===== src/rtl/alu_exec_unit.sv =====
// alu_exec_unit: EX-stage ALU. Decodes ALUOp/funct into the legacy operation
// code, executes on two DATA_W operands and presents the result in an output
// register behind a valid/ready handshake. MUL is an iterative shift-add that
// takes DATA_W cycles; undecodable requests complete with illegal=1, result 0.
//
// Ports:
//   clk, rst_n            rising-edge clock, asynchronous active-low reset
//   in_valid / in_ready   request handshake (in_ready is combinational)
//   alu_op, funct         controller ALUOp and instruction funct field
//   op_a, op_b            operands
//   out_valid / out_ready result handshake
//   result, zero          held result and its ==0 flag
//   operation, illegal    decoded op code / undecodable flag of the held result
module alu_exec_unit #(
  parameter int unsigned DATA_W  = 32,
  parameter int unsigned SHAMT_W = 5,
  parameter bit          MUL_EN  = 1'b1
) (
  input  logic              clk,
  input  logic              rst_n,
  input  logic              in_valid,
  output logic              in_ready,
  input  logic [2:0]        alu_op,
  input  logic [5:0]        funct,
  input  logic [DATA_W-1:0] op_a,
  input  logic [DATA_W-1:0] op_b,
  output logic              out_valid,
  input  logic              out_ready,
  output logic [DATA_W-1:0] result,
  output logic              zero,
  output logic [5:0]        operation,
  output logic              illegal
);

  localparam int unsigned CNT_W = (DATA_W > 1) ? $clog2(DATA_W) : 1;

  localparam logic [1:0] S_IDLE = 2'd0;
  localparam logic [1:0] S_MUL  = 2'd1;
  localparam logic [1:0] S_DONE = 2'd2;

  localparam logic [5:0] OP_ADD = 6'd27;
  localparam logic [5:0] OP_SUB = 6'd28;
  localparam logic [5:0] OP_SRL = 6'd29;
  localparam logic [5:0] OP_SLL = 6'd30;
  localparam logic [5:0] OP_XOR = 6'd31;
  localparam logic [5:0] OP_AND = 6'd32;
  localparam logic [5:0] OP_SLT = 6'd33;
  localparam logic [5:0] OP_MUL = 6'd34;

  logic [1:0]        r_state, w_nx_state;
  logic [CNT_W-1:0]  r_cnt, w_nx_cnt;
  logic [DATA_W-1:0] r_acc, w_nx_acc;
  logic [DATA_W-1:0] r_mcand, w_nx_mcand;
  logic [DATA_W-1:0] r_mplier, w_nx_mplier;
  logic              r_out_valid, w_nx_out_valid;
  logic [DATA_W-1:0] r_result, w_nx_result;
  logic              r_zero, w_nx_zero;
  logic [5:0]        r_operation, w_nx_operation;
  logic              r_illegal, w_nx_illegal;

  logic [5:0]         w_op;
  logic               w_illegal;
  logic [DATA_W-1:0]  w_exec;
  logic [SHAMT_W-1:0] w_shamt;
  logic               w_lt;
  logic               w_out_free;
  logic               w_accept;

  assign w_out_free = !r_out_valid || out_ready;
  assign in_ready   = (r_state == S_IDLE) && w_out_free;
  assign w_accept   = in_valid && in_ready;

  assign out_valid = r_out_valid;
  assign result    = r_result;
  assign zero      = r_zero;
  assign operation = r_operation;
  assign illegal   = r_illegal;

  // ALUOp/funct decode into the legacy operation encoding
  always_comb begin
    w_op      = 6'd0;
    w_illegal = 1'b1;
    case (alu_op)
      3'b000: begin w_op = OP_ADD; w_illegal = 1'b0; end
      3'b001,
      3'b101: begin w_op = OP_SUB; w_illegal = 1'b0; end
      3'b010: begin
        case (funct)
          6'd21: begin w_op = OP_ADD; w_illegal = 1'b0; end
          6'd22: begin w_op = OP_SUB; w_illegal = 1'b0; end
          6'd23: begin w_op = OP_SRL; w_illegal = 1'b0; end
          6'd24: begin w_op = OP_SLL; w_illegal = 1'b0; end
          6'd25: begin w_op = OP_XOR; w_illegal = 1'b0; end
          6'd26: begin w_op = OP_AND; w_illegal = 1'b0; end
          6'd27: begin w_op = OP_SLT; w_illegal = 1'b0; end
          6'd28: begin
            if (MUL_EN) begin
              w_op      = OP_MUL;
              w_illegal = 1'b0;
            end
          end
          default: ;
        endcase
      end
      default: ;
    endcase
  end

  // Single-cycle datapath; MUL and illegal codes fall to zero here
  assign w_shamt = op_b[SHAMT_W-1:0];
  assign w_lt    = $signed(op_a) < $signed(op_b);

  always_comb begin
    w_exec = '0;
    case (w_op)
      OP_ADD:  w_exec = op_a + op_b;
      OP_SUB:  w_exec = op_a - op_b;
      OP_SRL:  w_exec = op_a >> w_shamt;
      OP_SLL:  w_exec = op_a << w_shamt;
      OP_XOR:  w_exec = op_a ^ op_b;
      OP_AND:  w_exec = op_a & op_b;
      OP_SLT:  w_exec = DATA_W'(w_lt);
      default: w_exec = '0;
    endcase
  end

  // Next-state and output-register update
  always_comb begin
    w_nx_state     = r_state;
    w_nx_cnt       = r_cnt;
    w_nx_acc       = r_acc;
    w_nx_mcand     = r_mcand;
    w_nx_mplier    = r_mplier;
    w_nx_out_valid = r_out_valid;
    w_nx_result    = r_result;
    w_nx_zero      = r_zero;
    w_nx_operation = r_operation;
    w_nx_illegal   = r_illegal;

    // Consumer took the held result; a load below may re-assert valid
    if (r_out_valid && out_ready) w_nx_out_valid = 1'b0;

    case (r_state)
      S_IDLE: begin
        if (w_accept) begin
          if (w_op == OP_MUL) begin
            w_nx_mcand  = op_a;
            w_nx_mplier = op_b;
            w_nx_acc    = '0;
            w_nx_cnt    = '0;
            w_nx_state  = S_MUL;
          end else begin
            w_nx_out_valid = 1'b1;
            w_nx_result    = w_exec;
            w_nx_zero      = (w_exec == '0);
            w_nx_operation = w_op;
            w_nx_illegal   = w_illegal;
          end
        end
      end
      S_MUL: begin
        // One multiplier bit per cycle; mcand drops overflow, keeping low bits
        if (r_mplier[0]) w_nx_acc = r_acc + r_mcand;
        w_nx_mcand  = r_mcand << 1;
        w_nx_mplier = r_mplier >> 1;
        if (r_cnt == CNT_W'(DATA_W - 1)) begin
          w_nx_cnt   = '0;
          w_nx_state = S_DONE;
        end else begin
          w_nx_cnt = r_cnt + 1'b1;
        end
      end
      S_DONE: begin
        if (w_out_free) begin
          w_nx_out_valid = 1'b1;
          w_nx_result    = r_acc;
          w_nx_zero      = (r_acc == '0);
          w_nx_operation = OP_MUL;
          w_nx_illegal   = 1'b0;
          w_nx_state     = S_IDLE;
        end
      end
      default: w_nx_state = S_IDLE;
    endcase
  end

  // State and output registers
  always_ff @(posedge clk or negedge rst_n) begin
    if (!rst_n) begin
      r_state     <= S_IDLE;
      r_cnt       <= '0;
      r_acc       <= '0;
      r_mcand     <= '0;
      r_mplier    <= '0;
      r_out_valid <= 1'b0;
      r_result    <= '0;
      r_zero      <= 1'b1;
      r_operation <= 6'd0;
      r_illegal   <= 1'b0;
    end else begin
      r_state     <= w_nx_state;
      r_cnt       <= w_nx_cnt;
      r_acc       <= w_nx_acc;
      r_mcand     <= w_nx_mcand;
      r_mplier    <= w_nx_mplier;
      r_out_valid <= w_nx_out_valid;
      r_result    <= w_nx_result;
      r_zero      <= w_nx_zero;
      r_operation <= w_nx_operation;
      r_illegal   <= w_nx_illegal;
    end
  end

endmodule


===== config.mk =====
export PLATFORM = ihp-sg13g2
export DESIGN_NAME = alu_exec_unit
export DESIGN_NICKNAME = d
export VERILOG_FILES = /design/src/rtl/alu_exec_unit.sv
export SDC_FILE = /design/constraint.sdc
export NUM_CORES = 1
export LEC_CHECK = 0
export ABC_CLOCK_PERIOD_IN_PS = 3650
export BUFFER_PORTS_ARGS = -buffer_cell sg13g2_buf_4
export CORE_AREA = 22 22 370 373
export DETAILED_ROUTE_END_ITERATION = 10
export DIE_AREA = 0 0 392 395
export HOLD_SLACK_MARGIN = 0.1
export SLEW_MARGIN = 10
export SYNTH_ARGS = -nofsm -noshare
export SYNTH_HDL_FRONTEND = slang
export SYNTH_SLANG_ARGS = --single-unit

===== constraint.sdc =====
create_clock -name clk -period 3.65 [get_ports clk]
set_input_delay 0.365 -clock clk [delete_from_list [all_inputs] [get_ports clk]]
set_output_delay 0.365 -clock clk [all_outputs]
set_load 0.1 [all_outputs]

===== ihp-sg13g2_excerpts/config.mk =====
# From ihp-sg13g2/config.mk (excerpt)
# The design's config.mk overrides what is set with ?=.
export DONT_USE_CELLS += \
sg13g2_lgcp_1 \
sg13g2_sighold \
sg13g2_slgcp_1 \
sg13g2_dfrbp_2
export CORE_MARGIN ?= 17.5
export PLACE_DENSITY ?= 0.65
export MIN_ROUTING_LAYER    ?= Metal2
export MAX_ROUTING_LAYER    ?= Metal5

===== ihp-sg13g2_excerpts/tech.lef =====
# From ihp-sg13g2/lef/sg13g2_tech.lef (excerpt)
LAYER Metal1
  TYPE ROUTING ;
  DIRECTION HORIZONTAL ;
  PITCH 0.42 ;
  WIDTH 0.16 ;
END Metal1
LAYER Metal2
  TYPE ROUTING ;
  DIRECTION VERTICAL ;
  PITCH 0.48 ;
  WIDTH 0.20 ;
END Metal2
LAYER Metal3
  TYPE ROUTING ;
  DIRECTION HORIZONTAL ;
  PITCH 0.42 ;
  WIDTH 0.20 ;
END Metal3
LAYER Metal4
  TYPE ROUTING ;
  DIRECTION VERTICAL ;
  PITCH 0.48 ;
  WIDTH 0.20 ;
END Metal4
LAYER Metal5
  TYPE ROUTING ;
  DIRECTION HORIZONTAL ;
  PITCH 0.42 ;
  WIDTH 0.20 ;
END Metal5
# From ihp-sg13g2/lef/sg13g2_stdcell.lef (excerpt)
SITE CoreSite
  CLASS CORE ;
  SIZE 0.48 BY 3.78 ;
END CoreSite

===== ihp-sg13g2_excerpts/setRC.tcl =====
# From ihp-sg13g2/setRC.tcl (excerpt)
# Resistance in kohm and capacitance in pF, per um of wire. Final timing uses extracted values instead.
set_layer_rc -layer Metal2 -resistance 2.53519E-03 -capacitance 1.69121E-04
set_layer_rc -layer Metal3 -resistance 1.54329E-03 -capacitance 1.82832E-04
set_layer_rc -layer Metal4 -resistance 6.31424E-04 -capacitance 1.66454E-04
set_layer_rc -layer Metal5 -resistance 6.84051E-04 -capacitance 8.57431E-05
set_wire_rc -signal -resistance 2.07259E-03 -capacitance 1.73072E-04
set_wire_rc -clock -resistance 2.48603E-03 -capacitance 1.44812E-04

===== ihp-sg13g2_excerpts/cells.lib =====
/* Parts of the Liberty data used for synthesis and timing (excerpt, values as in the source). It
   holds, for a selection of cell families, the type with the most total area after synthesis of run
   1. Some cells of the worst setup path after synthesis of run 1 are included. Some of that path's
   arcs have their delay table, in full. Where several tables fit an arc's edges, the slowest sets
   its delay; tables that set no delay on this path are left out. Everything else is left out. */
/* ihp-sg13g2/lib/sg13g2_stdcell_typ_1p20V_25C.lib */
library (sg13g2_stdcell_typ_1p20V_25C) {
  delay_model : table_lookup;
  capacitive_load_unit (1,pf);
  leakage_power_unit : "1pW";
  time_unit : "1ns";
  voltage_unit : "1V";
  input_threshold_pct_fall : 50;
  input_threshold_pct_rise : 50;
  nom_temperature : 25;
  nom_voltage : 1.2;
  output_threshold_pct_fall : 50;
  output_threshold_pct_rise : 50;
  slew_lower_threshold_pct_fall : 20;
  slew_lower_threshold_pct_rise : 20;
  slew_upper_threshold_pct_fall : 80;
  slew_upper_threshold_pct_rise : 80;
  operating_conditions (sg13g2_stdcell_typ_1p20V_25C) {
    process : 1;
    temperature : 25;
    voltage : 1.2;
  }
  lu_table_template (TIMING_DELAY_7x7ds1) {
    variable_1 : input_net_transition;
    variable_2 : total_output_net_capacitance;
  }
  cell (sg13g2_a221oi_1) {
    area : 14.5152;
    cell_leakage_power : 157.856;
    pin (Y) {
      direction : "output";
      function : "!((A1*A2)+(B1*B2)+C1)";
      timing () {
        related_pin : "B1";
        timing_sense : negative_unate;
        timing_type : combinational;
        when : "(A1 * !A2 * B2 * !C1)";
        cell_rise (TIMING_DELAY_7x7ds1) {
          index_1 ("0.0186, 0.0966, 0.174, 0.3294, 0.6408, 1.263, 2.5074");
          index_2 ("0.001, 0.0234, 0.039, 0.0648, 0.108, 0.18, 0.3");
          values ( \
            "0.0954356, 0.296232, 0.433787, 0.660945, 1.04095, 1.67418, 2.72955", \
            "0.122105, 0.32595, 0.464102, 0.691878, 1.0722, 1.70558, 2.76193", \
            "0.141586, 0.351917, 0.490416, 0.718543, 1.0994, 1.73289, 2.78956", \
            "0.169938, 0.40228, 0.54362, 0.772564, 1.15366, 1.78748, 2.84372", \
            "0.207464, 0.48954, 0.64349, 0.881386, 1.26593, 1.90095, 2.95675", \
            "0.254606, 0.618826, 0.801697, 1.06937, 1.4767, 2.12261, 3.17955", \
            "0.323366, 0.80188, 1.03714, 1.36095, 1.83484, 2.5348, 3.6255" \
          );
        }
      }
    }
    pin (A1) {
      direction : "input";
      capacitance : 0.00296655;
    }
    pin (A2) {
      direction : "input";
      capacitance : 0.00300247;
    }
    pin (B1) {
      direction : "input";
      capacitance : 0.00292453;
    }
    pin (B2) {
      direction : "input";
      capacitance : 0.00302059;
    }
    pin (C1) {
      direction : "input";
      capacitance : 0.0028559;
    }
  }
  cell (sg13g2_dfrbpq_1) {
    area : 48.9888;
    cell_leakage_power : 510.516;
    pin (Q) {
      direction : "output";
      function : "IQ";
    }
    pin (CLK) {
      direction : "input";
      capacitance : 0.00276968;
    }
    pin (D) {
      direction : "input";
      capacitance : 0.00141962;
    }
    pin (RESET_B) {
      direction : "input";
      capacitance : 0.00508666;
    }
    ff (IQ,IQN) {
      clear : "RESET_B'";
      clocked_on : "CLK";
      next_state : "D";
    }
  }
  cell (sg13g2_mux2_1) {
    area : 18.144;
    cell_leakage_power : 246.339;
    pin (X) {
      direction : "output";
      function : "(!S*A0)+(S*A1)";
    }
    pin (A0) {
      direction : "input";
      capacitance : 0.00278055;
    }
    pin (A1) {
      direction : "input";
      capacitance : 0.00288461;
    }
    pin (S) {
      direction : "input";
      capacitance : 0.00505031;
    }
  }
  cell (sg13g2_nand4_1) {
    area : 10.8864;
    pin (Y) {
      direction : "output";
      function : "!(A*B*C*D)";
      timing () {
        related_pin : "D";
        timing_sense : negative_unate;
        timing_type : combinational;
        cell_fall (TIMING_DELAY_7x7ds1) {
          index_1 ("0.0186, 0.0966, 0.174, 0.3294, 0.6408, 1.263, 2.5074");
          index_2 ("0.001, 0.0234, 0.039, 0.0648, 0.108, 0.18, 0.3");
          values ( \
            "0.0829563, 0.26089, 0.383439, 0.585524, 0.924268, 1.4886, 2.429", \
            "0.108794, 0.289985, 0.412895, 0.615797, 0.954387, 1.51909, 2.45905", \
            "0.1265, 0.313436, 0.436884, 0.639755, 0.978807, 1.54337, 2.48389", \
            "0.15249, 0.354015, 0.480567, 0.684932, 1.02435, 1.58912, 2.53059", \
            "0.187634, 0.422377, 0.557601, 0.77073, 1.11463, 1.68012, 2.62139", \
            "0.228723, 0.531543, 0.685669, 0.918641, 1.28188, 1.86062, 2.80524", \
            "0.284925, 0.693449, 0.885356, 1.15815, 1.56272, 2.18255, 3.1595" \
          );
        }
      }
    }
    pin (A) {
      direction : "input";
      capacitance : 0.00287103;
    }
    pin (B) {
      direction : "input";
      capacitance : 0.00301034;
    }
    pin (C) {
      direction : "input";
      capacitance : 0.00302907;
    }
    pin (D) {
      direction : "input";
      capacitance : 0.00299934;
    }
  }
  cell (sg13g2_o21ai_1) {
    area : 9.072;
    cell_leakage_power : 126.64;
    pin (Y) {
      direction : "output";
      function : "!((A1+A2)*B1)";
    }
    pin (A1) {
      direction : "input";
      capacitance : 0.00337155;
    }
    pin (A2) {
      direction : "input";
      capacitance : 0.0033406;
    }
    pin (B1) {
      direction : "input";
      capacitance : 0.00320963;
    }
  }
}

== Use of the excerpt's cells after synthesis of run 1 ==
Instances and area
  dfrbpq_1: count 143, total area 7005.4 um^2
  a221oi_1: count 146, total area 2119.2 um^2
  o21ai_1: count 229, total area 2077.5 um^2
  mux2_1: count 106, total area 1923.3 um^2
  nand4_1: count 22, total area 239.5 um^2
  types not in the excerpt (34): count 1677, total area 16588.6 um^2
  total: count 2323, total area 29953.4 um^2

== Slew, load and delay along the worst setup path after synthesis of run 1 ==
No wires, ideal clock.
Launch
  path kind: input-to-reg
  input arrival: 0.3650 ns
Arcs
  buf_2: timing arc A to X, edge in and out rise to rise, input transition 0.0000 ns, fanout 4, load 0.0120 pF, arc delay 0.0639 ns
  nor2b_2: timing arc B_N to Y, edge in and out rise to rise, input transition 0.0356 ns, fanout 4, load 0.0123 pF, arc delay 0.1203 ns
  o21ai_1: timing arc A2 to Y, edge in and out rise to fall, input transition 0.0691 ns, fanout 3, load 0.0091 pF, arc delay 0.0911 ns
  a22oi_1: timing arc B1 to Y, edge in and out fall to rise, input transition 0.0758 ns, fanout 3, load 0.0093 pF, arc delay 0.1302 ns
  a22oi_1: timing arc A2 to Y, edge in and out rise to fall, input transition 0.1227 ns, fanout 3, load 0.0091 pF, arc delay 0.1238 ns
  nor4_1: timing arc B to Y, edge in and out fall to rise, input transition 0.0895 ns, fanout 1, load 0.0030 pF, arc delay 0.1573 ns
  nor3_1: timing arc A to Y, edge in and out rise to fall, input transition 0.1168 ns, fanout 1, load 0.0026 pF, arc delay 0.0688 ns
  buf_2: timing arc A to X, edge in and out fall to fall, input transition 0.0429 ns, fanout 7, load 0.0229 pF, arc delay 0.1019 ns
  a21o_1: timing arc A1 to X, edge in and out fall to fall, input transition 0.0479 ns, fanout 3, load 0.0082 pF, arc delay 0.1238 ns
  nor4_1: timing arc C to Y, edge in and out fall to rise, input transition 0.0427 ns, fanout 1, load 0.0027 pF, arc delay 0.1249 ns
  buf_2: timing arc A to X, edge in and out rise to rise, input transition 0.1106 ns, fanout 7, load 0.0215 pF, arc delay 0.1299 ns
  nor4_1: timing arc C to Y, edge in and out rise to fall, input transition 0.0575 ns, fanout 1, load 0.0030 pF, arc delay 0.0496 ns
  nor4_1: timing arc B to Y, edge in and out fall to rise, input transition 0.0494 ns, fanout 2, load 0.0074 pF, arc delay 0.1972 ns
  mux2_1: timing arc S to X, edge in and out rise to fall, input transition 0.1884 ns, fanout 1, load 0.0029 pF, arc delay 0.2018 ns
  a221oi_1: timing arc B1 to Y, edge in and out fall to rise, input transition 0.0355 ns, fanout 2, load 0.0056 pF, arc delay 0.1427 ns
  and4_1: timing arc B to X, edge in and out rise to rise, input transition 0.1421 ns, fanout 1, load 0.0031 pF, arc delay 0.1789 ns
  nand4_1: timing arc D to Y, edge in and out rise to fall, input transition 0.0413 ns, fanout 1, load 0.0030 pF, arc delay 0.1065 ns
  nor4_1: timing arc B to Y, edge in and out fall to rise, input transition 0.0865 ns, fanout 1, load 0.0029 pF, arc delay 0.1557 ns
  a221oi_1: timing arc B1 to Y, edge in and out rise to fall, input transition 0.1167 ns, fanout 1, load 0.0014 pF, arc delay 0.0846 ns
End of the path
  arrival: 2.7177 ns
  required time: 3.4932 ns
  slack: 0.7754 ns

==> impl_metrics.csv, run 1 <==
group,metric,value,unit
run_status,run_status,"complete, but fails checks",
run_status,violations,"max-fanout violations",
grt,grt_pass1_wl,126000,um
pwr,ir_worst_vdd,5.36,mV
synth,syn_area,0.0300,mm^2
grt,grt_max_degree,17,
clocking,cts_buffers,49,
die,boundaryPins,119,
setup_path,cp_max_fo,8,
clocking,clock-sinks,143,
setup_path,cp_data_required_time,3810,ps
synth,synth_top_area_cell,"dfrbpq_1",
synth,synth.distinct_cells,39,
synth,yosys_warnings,1,
die,fp.dieW,392,um
pwr,swShare,35.2,%
timing,skew,15.8,ps
placed_design,port_buffers,118,
grt,antenna_found_initial,0,
timing,worst_pin_slew,659,ps
synth,synth_top_area_share,23.4,%
drt,routed_wl,86000,um
timing,drv_fanout,2,
die,die_area,0.155,mm^2
pwr,pwr-share-comb,38.7,%
timing,final-hold-violation-count,0,
run,maxCapViolations,0,
pwr,power_density,293,mW/mm^2
grt,grt_pass1_vias,16900,
pwr,p_int,6.28,mW
setup_path,endpoint_kind,"flip-flop",
clocking,cts_max_level,5,
clocking,cts_hold_buf,0,
timing,rsz0062_at_grt,"false",
grt,gr-total-overflow,0,
drt,wl_per_cell,34.7,um
synth,synth_seq_cells,143,
setup_path,r2r_end,"r_acc[31]",
setup_path,worstPathArrival,3580,ps
placed_design,dp_hpwl,72000,um
clocking,clk_pin_slew_worst_paths,20,ps
clocking,root_buffer,"buf_16",
synth,syn_area_per_cell,12.9,um^2
min_path,min_delay_worst_endpoint,"r_mplier[30]",
drt,via_count,17600,
die,start_util,24.8,%
timing,slew_viol_final,0,
timing,min_period,3420,ps
setup_path,r2r_slack,400,ps
die,dieHeight,395,um
final_layout,fillers,8353,
drt,postRouteAntennaNets,0,
pwr,clkPwrFrac,27.2,%
clocking,clockBufferDepth,3,
final_layout,fin_nets,2543,
die,taps,0,
clocking,cts_resized,0,
min_path,whs_path_depth,3,
clocking,clkLatencyLatePin,300,ps
synth,yosysSeqAreaShare,23.4,%
synth,synthFlopType,"dfrbpq_1",
drt,drtPass1Iterations,5,
synth,ys_top_cells_by_area,"dfrbpq_1 23%, a221oi_1 7.1%, o21ai_1 6.9%",
timing,finalCritPeriodShare,93.7,%
timing,slew_headroom,73.7,%
synth,synth_cells,2323,
placed_design,gp_congestion,0.522,
timing,whs,264,ps
clocking,cts_tree,"done",
setup_path,crit_type,"in2reg",
min_path,hp-class,"in2reg",
setup_path,start_kind,"input port",
final_layout,syn2layout_area_growth,10.8,%
timing,max_freq,292,MHz
setup_path,reg2reg_depth,16,
drt,drc,0,
synth,synth_commonest_cells,"242 x buf_1, 242 x nor2_1, 229 x o21ai_1",
timing,final.setup.tns,0,ps
drt,drtIter0Drc,1319,
final_layout,utilization,27.5,%
pwr,power_leakage,5640,nW
synth,synth_fp_nets,2400,
timing,setup_violations,0,
pwr,power_switching,3.42,mW
final_layout,drive_above_1_share,8.19,%
grt,grt_use_total,7.07,%
clocking,cts_setup_buffers,0,
die,coreArea,0.121,mm^2
min_path,hp-start,"op_b[30]",
drt,viasPerCell,7.10,
die,rows,92,
pwr,power_frac_seq,34.1,%
setup_path,rr_startpoint,"r_acc[0]",
[registers in the layout (all words and copies together), names as in the netlist, 2 cells and up]
signal and count:
operation 5, r_state 2, r_acc 32, r_cnt 5, r_mcand 32, r_mplier 32
result 32
[power by group through the flow]
stage / combinational [mW] / clock (mW) / sequential (mW)
finish: 3.76 / 2.65 / 3.31
global route: 4.10 / 2.74 / 3.38
CTS: 3.74 / 2.66 / 3.31
detailed placement: 3.72 / 0 / 3.32
global placement: 3.68 / 0 / 3.32
floorplan: 2.81 / 0 / 3.55
[worst max-delay path by stage]
| stage | cells past startpoint | endpoint | startpoint |
|---|---|---|---|
| 5_1_grt | 20 | zero | op_b[0] |
| 4_1_cts | 19 | zero | op_b[0] |
| 3_3_place_gp | 17 | zero | op_b[0] |
| 3_5_place_dp | 19 | zero | op_b[0] |
| 2_1_floorplan | 19 | zero | op_b[0] |
| 6_report | 19 | zero | op_b[0] |
[critical path, cell delays in order]
cell	delay, ps
buf_4	80
buf_1	130
buf_1	270
buf_1	260
mux4_1	300
nand2b_1	90
o21ai_1	70
o21ai_1	90
nand2_1	90
a21oi_1	90
nor4_1	200
and3_1	180
nand4_1	130
nor4_1	360
nand4_1	180
nor4_1	240
nand4_1	160
nor4_1	200
a221oi_1	100
[layout by cell type (no fill, tap or decap)]
master | synthesis | final
nor2_1 | 242 | 242
nor4_1 | 29 | 29
inv_2 | 5 | 5
or4_1 | 2 | 2
nor2_2 | 3 | 3
o21ai_1 | 229 | 229
dfrbpq_1 | 143 | 143
nand2b_1 | 48 | 48
antennanp | 0 | 1
and4_2 | 1 | 1
nor4_2 | 2 | 2
and3_1 | 16 | 16
a221oi_1 | 146 | 146
xor2_1 | 20 | 20
nand2_1 | 210 | 210
buf_2 | 38 | 13
nor2b_1 | 34 | 34
nor3_1 | 63 | 63
a22oi_1 | 61 | 61
buf_16 | 1 | 49
nor2b_2 | 1 | 1
buf_1 | 242 | 283
inv_1 | 131 | 146
or3_1 | 23 | 23
a21o_1 | 70 | 70
nand3b_1 | 12 | 12
buf_4 | 18 | 120
and2_1 | 46 | 46
and4_1 | 8 | 8
nor3_2 | 2 | 2
mux4_1 | 48 | 48
mux2_1 | 106 | 106
or2_1 | 18 | 18
nand3_1 | 55 | 55
xnor2_1 | 68 | 68
a21oi_2 | 4 | 4
nand4_1 | 22 | 22
or3_2 | 3 | 3
a21oi_1 | 128 | 128
[logic make-up (layout without fill, tap and decap cells)]
group | count (synthesis) | after routing | synth area share (%)
muxes | 154 | 154 | 12.5
DFF | 143 | 143 | 23.4
xor gates and xnor gates | 88 | 88 | 4.26
other | 0 | 1 | 0
AOI/OAI and AO/OA | 638 | 638 | 23.3
buffers and inverters | 460 | 616 | 12.5
and+or+nand+nor | 840 | 840 | 24.1
[routing by layer]
| layer | vias to the layer above | global-route usage, % | wire length (um) |
|---|---|---|---|
| Metal1 | 8629 | - | - |
| Metal2 | 8305 | 16.9 | 41100 |
| Metal3 | 671 | 11.7 | 39900 |
| Metal4 | 4 | 0.227 | 4960 |
| Metal5 | - | 0 | 73 |
[through the flow]
| stage | instances | power, mW | setup slack, ps | area [um^2] |
|---|---|---|---|---|
| finish | 2480 | 9.71 | 230 | 33200 |
| global route | 2479 | 10.2 | 109 | 33200 |
| CTS | 2479 | 9.71 | 407 | 33200 |
| detailed placement | 2415 | 7.04 | 50.5 | 30900 |
| global placement | 2415 | 7.00 | 111 | 30900 |
| floorplan | 2323 | 6.36 | 775 | 30000 |
[area by class of cell]
| type | count | area, um^2 | share of cell area, % |
|---|---|---|---|
| inverter | 136 | 749 | 2.26 |
| antenna | 1 | 5.44 | 0.0164 |
| clock buffer | 49 | 2220 | 6.70 |
| clock inverter | 15 | 81.6 | 0.246 |
| timing repair buffer | 416 | 3910 | 11.8 |
| multi-input combinational | 1720 | 19200 | 57.9 |
| sequential | 143 | 7010 | 21.1 |
No activity file was read; power rests on OpenSTA's default activity.
==> inputs of run 2 (changes only) <==
==> constraint.sdc (replaced) <==
create_clock -name clk -period 3.65 [get_ports clk]
set_input_delay 0.1825 -clock clk [delete_from_list [all_inputs] [get_ports clk]]
set_output_delay 0.1825 -clock clk [all_outputs]
set_load 0.1 [all_outputs]
==> run 2 against run 1 <==
  * The flow still finishes with violations (max-fanout violations)
  * Non-clock buffer count fell by 16
  * Cell count fell by 0.69%
  * Utilization barely moved
  * Setup slack improved by 55 ps
  * Clock skew fell by 6.7 ps
  * Register-to-register slack improved by 80 ps
  * Count of clock-buffer cells in the layout did not move
  * Sequential share of layout area barely moved
  * Hold slack got worse by 120 ps
==> impl_metrics.csv, run 2 (same netlist as run 1, synthesis figures left out) <==
group,metric,value,unit
die,boundaryPins,119,
timing,rsz0062_at_grt,"false",
setup_path,cp_data_required_time,3800,ps
final_layout,drive_above_1_share,8.12,%
grt,busiest_layer,"Metal2",
drt,route.metal4.wl,5560,um
grt,gr-total-overflow,0,
run_status,run_status,"complete, but fails checks",
drt,routed_wl,86900,um
timing,worst_pin_slew,649,ps
timing,finalCritPeriodShare,92.2,%
final_layout,final_cell_count_no_fill,2463,
grt,grt_use_total,7.13,%
grt,use_metal3,11.8,%
setup_path,start_kind,"input port",
timing,max_freq,297,MHz
placed_design,placed_cells,2388,
grt,grt_max_degree,17,
placed_design,port_buffers,118,
final_layout,final_common_cell,"buf_1",
clocking,cts_setup_buffers,0,
setup_path,crit_type,"in2reg",
drt,wl_metal3,40100,um
clocking,cts_buffers,49,
die,fp.dieW,392,um
pwr,power_density,293,mW/mm^2
drt,postRouteAntennaNets,0,
clocking,cts_tree,"done",
timing,layout_setup_ws,284,ps
clocking,cts_max_level,5,
drt,drtIter0Drc,1381,
drt,drc,0,
setup_path,critical_path.startpoint,"op_b[13]",
final_layout,syn2layout_area_growth,10.7,%
final_layout,design_area,0.0332,mm^2
setup_path,rr_startpoint,"r_mcand[0]",
setup_path,cp_max_fo,8,
setup_path,worstPathArrival,3520,ps
grt,use_metal2,17.1,%
run_status,violations,"max-fanout violations",
grt,grt_pass1_vias,17100,
clocking,clockBufferDepth,3,
final_layout,antenna_cells,0,
timing,slew_viol_final,0,
final_layout,fin_nets,2527,
timing,min_period,3370,ps
timing,slew_headroom,74.1,%
die,rows,92,
drt,via_count,17700,
placed_design,dp_hpwl,72900,um
placed_design,gp_congestion,0.560,
timing,final.setup.tns,0,ps
drt,wl_per_cell,35.3,um
clocking,root_buffer,"buf_16",
final_layout,layout_common_cells,"261 x buf_1, 242 x nor2_1, 229 x o21ai_1",
placed_design,post-place-ws,-0.445,ps
pwr,ir_worst_vdd,19.9,mV
clocking,clk_pin_slew_worst_paths,20,ps
setup_path,reg2reg_depth,16,
timing,setup_violations,0,
clocking,clkLatencyLatePin,300,ps
timing,skew,9.13,ps
min_path,hp-start,"op_b[11]",
timing,drv_fanout,1,
placed_design,placed_area,0.0307,mm^2
grt,use_metal4,0.249,%
die,die_area,0.155,mm^2
clocking,clock-sinks,143,
die,dieHeight,395,um
min_path,whs_path_depth,3,
run,maxCapViolations,0,
setup_path,endpoint_kind,"flip-flop",
drt,metal2_length,41200,um
grt,antenna_found_initial,0,
die,start_util,24.8,%
timing,final-hold-violation-count,0,
grt,grt_pass1_wl,127000,um
die,taps,0,
drt,drtPass1Iterations,5,
timing,whs,140,ps
min_path,hp-class,"in2reg",
drt,viasPerCell,7.20,
die,coreArea,0.121,mm^2
pwr,power_leakage,5650,nW
==> run 2: cell types whose count changed in the layout (fill, tap and decap cells not counted) <==
cell / delta
nor4_2: +1
antennanp: -1
buf_2: -4
buf_1: -22
nor3_2: +1
nor3_1: -1
nor4_1: -1
dlygate4sd3_1: +11
buf_4: -1
==> run 2: timing repair <==
item | 4_1_cts | 5_1_grt
resized for setup | 0 | 2
endpoints found under the hold margin | 14 | 0
hold buffers | 11 | 0
endpoints found under the setup margin | 0 | 1
==> run 2: where the power goes <==
group | internal [mW] | switching (mW)
logic | 1.39 | 2.36
clock network | 1.95 | 0.686
registers | 2.93 | 0.383
==> run 2: stage by stage <==
step	power, mW	utilization [%]
after global placement	6.98	25.4
final	9.70	27.4
after CTS	9.69	27.4
after global routing	10.2	27.4
after floorplan	6.36	-
after detailed placement	7.02	25.4
==> run 2: metal layers <==
layer / share of wire (%) / vias to the layer above
Metal1: - / 8581
Metal2: 47 / 8372
Metal3: 46 / 778
Metal4: 6.4 / 10
Metal5: 0.087 / -
==> run 2: final cells by class <==
class                      count  area (um^2)
fill                        8315        87700
multi-input combinational   1720        19200
sequential                   143         7010
timing repair buffer         400         3880
clock buffer                  49         2220
inverter                     136          749
clock inverter                15         81.6
==> run 2: worst paths after layout <==
path	end	slack, ps
max in group asynchronous	result[9]	2100
worst max register to register	r_acc[31]	480
worst max-delay path	zero	280
min in group asynchronous	result[21]	490
worst min-delay path	r_mplier[11]	140
worst min register to register	result[18]	280
==> run 2: critical path: stages <==
cell           delay (ps)
dlygate4sd3_1         400
buf_4                 130
buf_1                 170
nand4_1               150
and4_1                120
a221oi_1              280
a221oi_1              170
o21ai_1               120
a221oi_1              170
buf_1                 140
xor2_1                110
nand2_1                50
and3_1                120
o21ai_1                90
nor4_1                250
nand4_1               180
nor4_1                220
nand4_1               180
nor4_1                190
a221oi_1              100
==> inputs of run 3 (changes only) <==
--- a/config.mk
+++ b/config.mk
@@ -5,11 +5,12 @@
 export SDC_FILE = /design/constraint.sdc
 export NUM_CORES = 1
 export LEC_CHECK = 0
+export ABC_AREA = 1
 export ABC_CLOCK_PERIOD_IN_PS = 3650
 export BUFFER_PORTS_ARGS = -buffer_cell sg13g2_buf_4
-export CORE_AREA = 22 22 370 373
+export CORE_AREA = 22 22 351 354
 export DETAILED_ROUTE_END_ITERATION = 10
-export DIE_AREA = 0 0 392 395
+export DIE_AREA = 0 0 373 376
 export HOLD_SLACK_MARGIN = 0.1
 export SLEW_MARGIN = 10
 export SYNTH_ARGS = -nofsm -noshare
==> run 3 against run 2 <==
  * Non-clock buffer count is 56 lower
  * Largest power group unchanged
  * Critical endpoint unchanged
  * Setup slack better by 67 ps
  * The run still ends with max-fanout violations unresolved
  * Final area is 7.3% lower
  * Power is 4.0% higher
  * Largest cell class unchanged
==> impl_metrics.csv, run 3 <==
group,metric,value,unit
synth,synthFlopType,"dfrbpq_1",
final_layout,multi_input_area,0.0158,mm^2
synth,syn_area_per_cell,11.2,um^2
placed_design,port_buffers,118,
setup_path,rr_startpoint,"r_acc[1]",
clocking,cts_buffers,49,
synth,synth_seq_cells,143,
die,coreArea,0.108,mm^2
setup_path,start_kind,"input port",
final_layout,antenna_cells,0,
clocking,cts_setup_buffers,0,
pwr,ir_worst_vdd,11.1,mV
synth,synth.most_common_cell,"nand2_1",
synth,synth_top_area_share,26.2,%
drt,routed_wl,80300,um
drt,drc,0,
drt,wl_per_cell,30.5,um
setup_path,worstPathArrival,3470,ps
setup_path,r2r_slack,650,ps
run,maxCapViolations,0,
grt,antenna_found_initial,0,
drt,metal2_length,37800,um
synth,synth_top_area_cell,"dfrbpq_1",
drt,drtIter0Drc,1369,
drt,route.metal4.wl,5080,um
grt,grt_max_degree,17,
final_layout,fin_nets,2695,
pwr,power_density,328,mW/mm^2
setup_path,cpLargestDelayFamily,"simple AND/OR/NAND/NOR gates",
setup_path,crit_type,"in2reg",
timing,rsz0062_at_grt,"false",
placed_design,gp_congestion,0.586,
final_layout,drive_above_1_share,13.1,%
clocking,clockBufferDepth,3,
setup_path,critical_path.slowest_cell,"dlygate4sd3_1",
grt,grt_use_total,7.32,%
placed_design,dp_hpwl,68700,um
final_layout,final_common_cell,"nand2_1",
die,dieHeight,376,um
min_path,hp-class,"in2async",
timing,drv_fanout,1,
setup_path,cp_max_fo,4,
die,die_area,0.140,mm^2
timing,whs,130,ps
drt,postRouteAntennaNets,0,
die,fp.dieW,373,um
drt,wl_metal3,37200,um
run_status,violations,"max-fanout violations",
final_layout,syn2layout_area_growth,15.0,%
timing,max_freq,303,MHz
setup_path,critical_path.startpoint,"op_b[5]",
timing,slew_viol_final,0,
final_layout,fillers,7554,
pwr,power_frac_seq,32.8,%
pwr,p_int,6.32,mW
synth,synth_cells,2390,
synth,synth.distinct_cells,36,
setup_path,cpPeakStageDelay,360,ps
setup_path,path_buf_inv,4,
clocking,clock-sinks,143,
synth,ys_top_cells_by_area,"dfrbpq_1 26%, nand2_1 11%, o21ai_1 9.2%",
timing,final.setup.tns,0,ps
synth,synth_fp_nets,2467,
grt,grt_pass1_wl,117000,um
pwr,power_switching,3.76,mW
die,taps,0,
pwr,clkPwrFrac,26.3,%
drt,drtPass1Iterations,5,
synth,yosysSeqAreaShare,26.2,%
grt,grt_pass1_vias,16100,
setup_path,crit_cells,40,
setup_path,endpoint_kind,"flip-flop",
timing,final-hold-violation-count,0,
timing,slew_headroom,82.3,%
die,rows,87,
clocking,root_buffer,"buf_16",
timing,skew,6.56,ps
die,start_util,24.7,%
drt,via_count,16500,
clocking,cts_max_level,5,
clocking,clkLatencyLatePin,290,ps
synth,yosys_warnings,1,
setup_path,cp_data_required_time,3820,ps
timing,worst_pin_slew,444,ps
final_layout,layout_common_cells,"391 x nand2_1, 349 x inv_1, 293 x nor2_1",
synth,synth_commonest_cells,"391 x nand2_1, 334 x inv_1, 293 x nor2_1",
timing,min_period,3300,ps
die,boundaryPins,119,
pwr,power_leakage,4980,nW
timing,finalCritPeriodShare,90.4,%
pwr,swShare,37.3,%
pwr,pwr-share-comb,40.9,%
clocking,cts_tree,"done",
setup_path,critPathMostFrequentCell,"nand2_2",
run_status,run_status,"complete, but fails checks",
timing,setup_violations,0,
final_layout,regArea,0.00701,mm^2
synth,syn_area,0.0267,mm^2
clocking,clk_pin_slew_worst_paths,20,ps
drt,viasPerCell,6.29,
grt,gr-total-overflow,0,
setup_path,reg2reg_depth,36,
[run 3: layout make-up]
class / instances / area share (%)
Clock inverter: 15 / 0.266
Timing Repair Buffer: 344 / 11.9
Sequential cell: 143 / 22.8
Multi-Input combinational cell: 1719 / 51.3
Inverter: 361 / 6.60
Clock buffer: 49 / 7.23
[run 3: worst reg2reg max path, delay by kind of cell, from the launching register on]
family | cells | stage delay (ps)
simple gates | 33 | 2380
compound gates | 2 | 160
flops | 1 | 210
xor+xnor | 1 | 140
[run 3: final timing paths]
kind | to
min reg2reg | r_mplier[31]
min | r_acc[11]
max in group asynchronous | r_cnt[3]
max | zero
max reg2reg | r_acc[30]
min in group clk | r_mcand[3]
[run 3: logic make-up (layout without fill, tap and decap cells)]
kind of cell	after synthesis	count (layout)	synth area share, %
muxes	30	30	2.05
xor gates and xnor gates	30	30	1.63
AOI/OAI and AO/OA	621	621	23.2
DFF	143	143	26.2
and+or+nand+nor	1038	1038	32.1
buffers and inverters	528	769	14.9
[run 3: power groups by stage]
stage | Combinational (mW) | Clock, mW | Sequential [mW]
after global routing | 4.54 | 2.74 | 3.37
after CTS | 4.12 | 2.66 | 3.32
after detailed placement | 4.08 | 0 | 3.32
after floorplan | 2.52 | 0 | 3.81
after global placement | 4.04 | 0 | 3.32
final | 4.13 | 2.65 | 3.31
[run 3: timing repair]
item,in CTS,in global routing
endpoints found under the hold margin,28,0
gates resized for setup,0,0
hold buffers,28,0
[run 3: through the flow]
stage	std cells	utilization, %	area, um^2	power [mW]	setup slack [ps]
floorplan	2390	-	26700	6.32	1030
global placement	2539	25.9	28000	7.36	285
detailed placement	2539	25.9	28000	7.40	303
CTS	2631	28.4	30700	10.1	428
global route	2631	28.4	30700	10.7	62.4
finish	2631	28.4	30700	10.1	352
[run 3: metal layers]
metal,GRT usage (%),vias up,share of wire (%)
Metal1,-,8339,-
Metal2,17.4,7516,47
Metal3,12.3,672,46
Metal4,0.111,18,6.3
Metal5,0,-,0.19
